## config.mk

```make
export PLATFORM = ihp-sg13g2
export DESIGN_NAME = alu_result_framer
export DESIGN_NICKNAME = d
export VERILOG_FILES = /design/src/rtl/alu_result_framer.sv
export SDC_FILE = /design/constraint.sdc
export NUM_CORES = 1
export LEC_CHECK = 0
export BUFFER_PORTS_ARGS = -buffer_cell sg13g2_buf_1
export CAP_MARGIN = 30
export CORE_AREA = 20 20 97 156
export CTS_CLUSTER_SIZE = 8
export DETAILED_ROUTE_END_ITERATION = 10
export DIE_AREA = 0 0 117 176
export GPL_TIMING_DRIVEN = 0
export PLACE_DENSITY = 0.46
export REMOVE_ABC_BUFFERS = 1
export SYNTH_ARGS = -nofsm -noshare
export SYNTH_HDL_FRONTEND = slang
export SYNTH_SLANG_ARGS = --single-unit
```

## constraint.sdc

```tcl
create_clock -name clk -period 2.65 [get_ports clk]
set_clock_uncertainty 0.1 [all_clocks]
set_input_delay 0.53 -clock clk [delete_from_list [all_inputs] [get_ports clk]]
set_output_delay 0.53 -clock clk [all_outputs]
set_load 0.01 [all_outputs]
```

## src/rtl/alu_result_framer.sv

```systemverilog
// alu_result_framer: serialises an ALU result word and its {V,C,N,Z,P} flags into a UART byte frame
//   Frame: SYNC_BYTE, {3'b000,flags}, result bytes MSB first, and optionally CSUM
//   (XOR of the flags byte and all result bytes) when ALU_FRAMER_CSUM_EN is defined.
//   Ports:
//     clk, rst_n           clock, synchronous active-low reset
//     in_valid/in_ready    result/flags capture handshake (ready only while idle)
//     in_result[N-1:0]     ALU result
//     in_flags[4:0]        {V,C,N,Z,P}
//     tx_data/tx_valid     registered byte stream toward the UART transmitter
//     tx_ready             byte accepted when tx_valid && tx_ready
//     busy                 frame in progress
module alu_result_framer #(
    parameter int          N         = 16,
    parameter logic [7:0]  SYNC_BYTE = 8'hA5
) (
    input  logic         clk,
    input  logic         rst_n,
    input  logic         in_valid,
    output logic         in_ready,
    input  logic [N-1:0] in_result,
    input  logic [4:0]   in_flags,
    output logic [7:0]   tx_data,
    output logic         tx_valid,
    input  logic         tx_ready,
    output logic         busy
);
    localparam int NB = N / 8;
    localparam int IW = (NB > 1) ? $clog2(NB) : 1;

    typedef enum logic [2:0] {
        IDLE,
        SYNC,
        FLAGS,
`ifdef ALU_FRAMER_CSUM_EN
        DATA,
        CSUM
`else
        DATA
`endif
    } state_t;

    state_t         state, nx_state;
    logic [IW-1:0]  idx, nx_idx, data_idx;
    logic [N-1:0]   res, res_sh;
    logic [4:0]     flg;
    logic [7:0]     nx_data, res_byte;
    logic           nx_valid, accept, last;

    assign accept   = tx_valid && tx_ready;
    assign in_ready = state == IDLE;
    assign busy     = state != IDLE;
    assign last     = idx == IW'(NB - 1);
    // Byte to present next: byte 0 when leaving FLAGS, idx+1 while walking DATA
    assign data_idx = (state == DATA) ? idx + 1'b1 : '0;
    assign res_sh   = res << {data_idx, 3'b000};
    assign res_byte = res_sh[N-1 -: 8];

`ifdef ALU_FRAMER_CSUM_EN
    logic [7:0] csum, in_csum;
    always_comb begin
        in_csum = {3'b000, in_flags};
        for (int i = 0; i < NB; i++)
            in_csum = in_csum ^ in_result[8*i +: 8];
    end
`endif

    always_ff @(posedge clk) begin
        if (!rst_n) begin
            state    <= IDLE;
            idx      <= '0;
            res      <= '0;
            flg      <= '0;
            tx_data  <= 8'h00;
            tx_valid <= 1'b0;
`ifdef ALU_FRAMER_CSUM_EN
            csum     <= 8'h00;
`endif
        end else begin
            state    <= nx_state;
            idx      <= nx_idx;
            tx_data  <= nx_data;
            tx_valid <= nx_valid;
            if (in_valid && in_ready) begin
                res <= in_result;
                flg <= in_flags;
`ifdef ALU_FRAMER_CSUM_EN
                csum <= in_csum;
`endif
            end
        end
    end

    always_comb begin
        nx_state = state;
        nx_idx   = idx;
        nx_data  = tx_data;
        nx_valid = tx_valid;
        case (state)
            IDLE: if (in_valid) begin
                nx_state = SYNC;
                nx_data  = SYNC_BYTE;
                nx_valid = 1'b1;
            end
            SYNC: if (accept) begin
                nx_state = FLAGS;
                nx_data  = {3'b000, flg};
            end
            FLAGS: if (accept) begin
                nx_state = DATA;
                nx_idx   = '0;
                nx_data  = res_byte;
            end
            DATA: if (accept) begin
                if (last) begin
`ifdef ALU_FRAMER_CSUM_EN
                    nx_state = CSUM;
                    nx_data  = csum;
`else
                    nx_state = IDLE;
                    nx_data  = 8'h00;
                    nx_valid = 1'b0;
`endif
                end else begin
                    nx_idx  = idx + 1'b1;
                    nx_data = res_byte;
                end
            end
`ifdef ALU_FRAMER_CSUM_EN
            CSUM: if (accept) begin
                nx_state = IDLE;
                nx_data  = 8'h00;
                nx_valid = 1'b0;
            end
`endif
            default: begin
                nx_state = IDLE;
                nx_valid = 1'b0;
            end
        endcase
    end
endmodule

```

* Word level (Yosys, flattened, before mapping) *
Index checks and enable logic that the tools add are counted.

storage, ports and cells
  bits in registers = 34
  output and inout bits = 11

cells by class
  add/sub/neg operators = 1
  equality and inequality tests = 8
  shifts and indexed selects = 1
  multiplexer cells = 21
  bitwise operators = 1
  reduce and logical (&&, ||, !) cells = 11

operators with widths
  operator                                                         count
  8-bit two-way mux                                                5
  8-bit case mux with 4 select lines                               1
  16-bit by 4-bit << shifter with 16-bit output                    1
  3-bit two-way mux                                                5
  3-bit case mux with 4 select lines                               1
  2-bit inequality test, second input constant                     5
  5-bit AND reduction                                              2
  1-bit two-way mux                                                7
  3-bit by 2-bit == test with 1-bit output, second input constant  2
  4-bit AND reduction                                              1
  4-bit nonzero test                                               1
  3-bit by 1-bit == test with 1-bit output, second input constant  1
  3-bit logical NOT                                                1
  1-bit case mux with 3 select lines                               1
  3-bit AND reduction                                              1
  3-bit nonzero test                                               1
  1-bit logical AND                                                2
  1-bit case mux with 2 select lines                               1
  2-bit nonzero test                                               1
  2-bit OR reduction                                               1
  1-bit adder, second input constant                               1
  1-bit inverter                                                   1

* Longest topological paths before layout *
  depth after elaboration = 6
  depth in mapped cells = 7

* Least setup slack after synthesis *
No wires, ideal clock.

  path type = input to register
  start = input port in_valid
  end = register tx_data[6]
  library setup time = 0.118 ns
  arrival time = 1.037 ns
  data required time = 2.432 ns
  setup slack = 1.395 ns
  cell stages on the path = 5
  path buffers = 1
  path through = buf_1 -> inv_1 -> mux2_2 -> or4_1 -> nand2_1

between the ends
  word-level cells in the longest chain between the ends = 2

ends and longest elaborated chain
  what                                    line  text
  from (decl)                             18    input logic in_valid,
  2-bit inequality test (no source line)  n/a
  5-bit AND reduction (no source line)    n/a
  to (signal assigned)                    81    tx_data <= nx_data;
  to (decl)                               22    output logic [7:0] tx_data,

No other way between the ends.
A chain may end at the register's enable or synchronous reset.

* Worst setup path after layout *
  start = register state[0]
  end = output port in_ready

between the ends
  word-level cells in the longest chain between the ends = 1

ends and longest elaborated chain
  what                    line  text
  from (decl)             42    state_t state, nx_state;
  from (signal assigned)  79    state <= nx_state;
  3-bit logical NOT       50    assign in_ready = state == IDLE;
  to (decl)               19    output logic in_ready,

No other way between the ends.

==> impl_metrics.yaml <==
global_routing:
  grt_max_degree: 9
  grt_use_metal3: 0.0614
  metal4_usage: 0
  global_route.usage.total: 0.0465
  overflow: 0
  grtUsagemetal2: 0.134
  grt_pass1_vias: 1518
  antenna_found_initial: 0
  grt_pass1_wl_mm: 9.95
  grt_busiest_layer: "Metal2"
worst_setup_path:
  path_delay_family: "buffers and inverters"
  critPathArrivalTime_ns: 1.44
  cp-start-kind: "flip-flop"
  cp_common_cell: "buf_1"
  end_kind: "primary output"
  crit_path_cell_trace: "buf_1 > buf_1 > or2_1 > inv_2 > buf_1 > buf_1 > buf_1"
  cp_max_fo: 8
  cpPeakStageDelay_ns: 0.20
  crit_type: "reg -> out"
  timing.critical_path.buf_inv: 6
  critPathRequiredTime_ns: 2.02
  slowest_stage: "buf_1"
placement:
  gp_congestion: 0.483
  dp.cells: 258
  numPortBuffers: 35
  hpwl_mm: 5.12
  post_dp_cell_area_mm2: 0.00349
synthesis:
  ys_ff_latch: 33
  synth_area_leader_cell: "dfrbpq_1"
  synth.most_common_cell: "dfrbpq_1"
  syn-instance-count: 180
  yosysTopAreaCellShare: 0.546
  ys.flop_type: "dfrbpq_1"
  yosysSeqAreaShare: 0.546
  synth_common_cells: "33 x dfrbpq_1, 31 x a21oi_1, 27 x nand2_1, 27 x nand3_1, 12 x o21ai_1"
  syn-cell-area_mm2: 0.00296
  syn_avg_cell_area_um2: 16.5
  ys_top_cells_by_area: "dfrbpq_1 55%, a21oi_1 9.5%, nand3_1 8.3%"
  yosys_warnings: 1
  yosys.cell_types.count: 26
clocking:
  cts-hold-fix-buffers: 0
  cts.sinks: 33
  clk_latency_ns: 0.23
  cts_setup_buffers: 0
  cts.path.max_buffers: 2
  cts_tree: "built"
  numCtsBuffers: 9
  cts_max_level: 3
  cts.repair.resized: 0
  clk_pin_slew_ns: 0.04
  cts-root-buf: "buf_4"
floorplanning:
  initial_core_util: 0.291
  nWellTaps: 0
  fp.dieW_um: 117
  ios: 36
  core_mm2: 0.0102
  fp.dieH_um: 176
  fp-row-count: 35
  dieArea_mm2: 0.0206
route:
  antenna_left: 0
  via_per_inst: 5.20
  drc: 0
  wirelength_mm: 6.39
  initialDrtViolationCount: 74
  wl_per_cell_um: 23.3
  drtPass1Iterations: 4
  num_vias: 1426
pwr:
  finalPower_mw: 1.11
  power_leakage_nw: 408
  cellPowerDensity_mw_per_mm2: 303
  ir_worst_vdd_mv: 1.48
finish:
  final_cells: 274
  layout-drive-gt1-share: 0.0401
  antenna_cells: 0
  fin_area_mm2: 0.00366
  area_growth_pct: 23.7
  finalNetCount: 294
  fill_cells: 704
sta:
  slew_headroom: 0.914
  post-route-min-period_ns: 2.07
  fin_tns_setup_ns: 0
  setup_viol: 0
  slew_violations: 0
  hold_viol: 0
  fmax_mhz: 484
  fin_crit_sh: 0.780
  tightest_slew_ns: 0.215
  drv_fanout: 0
  rsz0062_at_grt: "no"
run_status:
  status: "finished clean"
run:
  drv_cap: 0
worst_hold_path:
  worstHoldPathType: "reg -> reg"
[metrics by stage]
stage	hold WS, ns	worst slack [ns]	util
floorplan	0.176	1.28	-
global placement	0.178	0.519	0.326
detailed placement	0.181	0.806	0.344
CTS	0.192	0.543	0.361
global route	0.207	0.444	0.361
finish	0.189	0.582	0.361
[flip-flops by register name, summed over array words and instances (netlist names)]
register and cells:
res 16, tx_valid 1, idx 1, state 2, flg 5, tx_data 8
[cells by family after synthesis]
logic type | Yosys count | synth area share
flip-flops | 33 | 0.546
other | 1 | 0.00245
AO/OA/AOI/OAI | 49 | 0.156
buffers and inverters | 20 | 0.0570
multiplexers | 5 | 0.0313
AND/OR/NAND/NOR | 72 | 0.208
[final timing paths]
path	to	startpoint	depth (start not counted)	slack [ns]
max reg2reg	res[10]$_SDFFE_PN0P_	state[0]$_SDFFE_PN0P_	11	0.88
max	in_ready	state[0]$_SDFFE_PN0P_	7	0.58
min	tx_data[2]$_SDFFE_PN0P_	tx_data[2]$_SDFFE_PN0P_	2	0.19
min reg2reg	tx_data[2]$_SDFFE_PN0P_	tx_data[2]$_SDFFE_PN0P_	2	0.19
[worst min-delay path, delay by kind of cell, from the launching register on]
kind,cells,cell delay [ns]
flip-flops,1,0.18
AND/OR/NAND/NOR,1,0.04
AO/OA/AOI/OAI,1,0.04
[power breakdown]
part / switching (mW) / internal (mW)
logic: 0.0762 / 0.0460
clock network: 0.128 / 0.132
registers: 0.0112 / 0.718
[cell type report]
cell class	count	area (um2)	share of cell area
tie cells	33	240	0.0654
inverters	6	34.5	0.00941
multi-input cells	126	1170	0.319
repair buffers	60	435	0.119
clock buffers	9	131	0.0357
clock inverters	7	38.1	0.0104
flip-flops and latches	33	1620	0.441
[metal layers]
metal / up-vias / wire (um)
Metal5: - / 0
Metal4: 0 / 42
Metal3: 13 / 2470
Metal2: 607 / 3870
Metal1: 806 / -
[layout by cell type (no fill, tap or decap), drive strengths merged]
cell type | Yosys | final
nand3 | 27 | 27
dfrbpq | 33 | 33
inv | 6 | 13
nand2b | 1 | 1
and2 | 3 | 3
nor2b | 5 | 5
or2 | 1 | 1
a21o | 1 | 1
o21ai | 12 | 12
and4 | 1 | 1
mux2 | 5 | 5
tiehi | 1 | 33
nand2 | 27 | 27
buf | 14 | 69
or4 | 1 | 1
a221oi | 1 | 1
a21oi | 31 | 31
a22oi | 4 | 4
nor3 | 3 | 3
nor2 | 2 | 2
nand3b | 1 | 1
No activity file was read; power rests on OpenSTA's default activity.
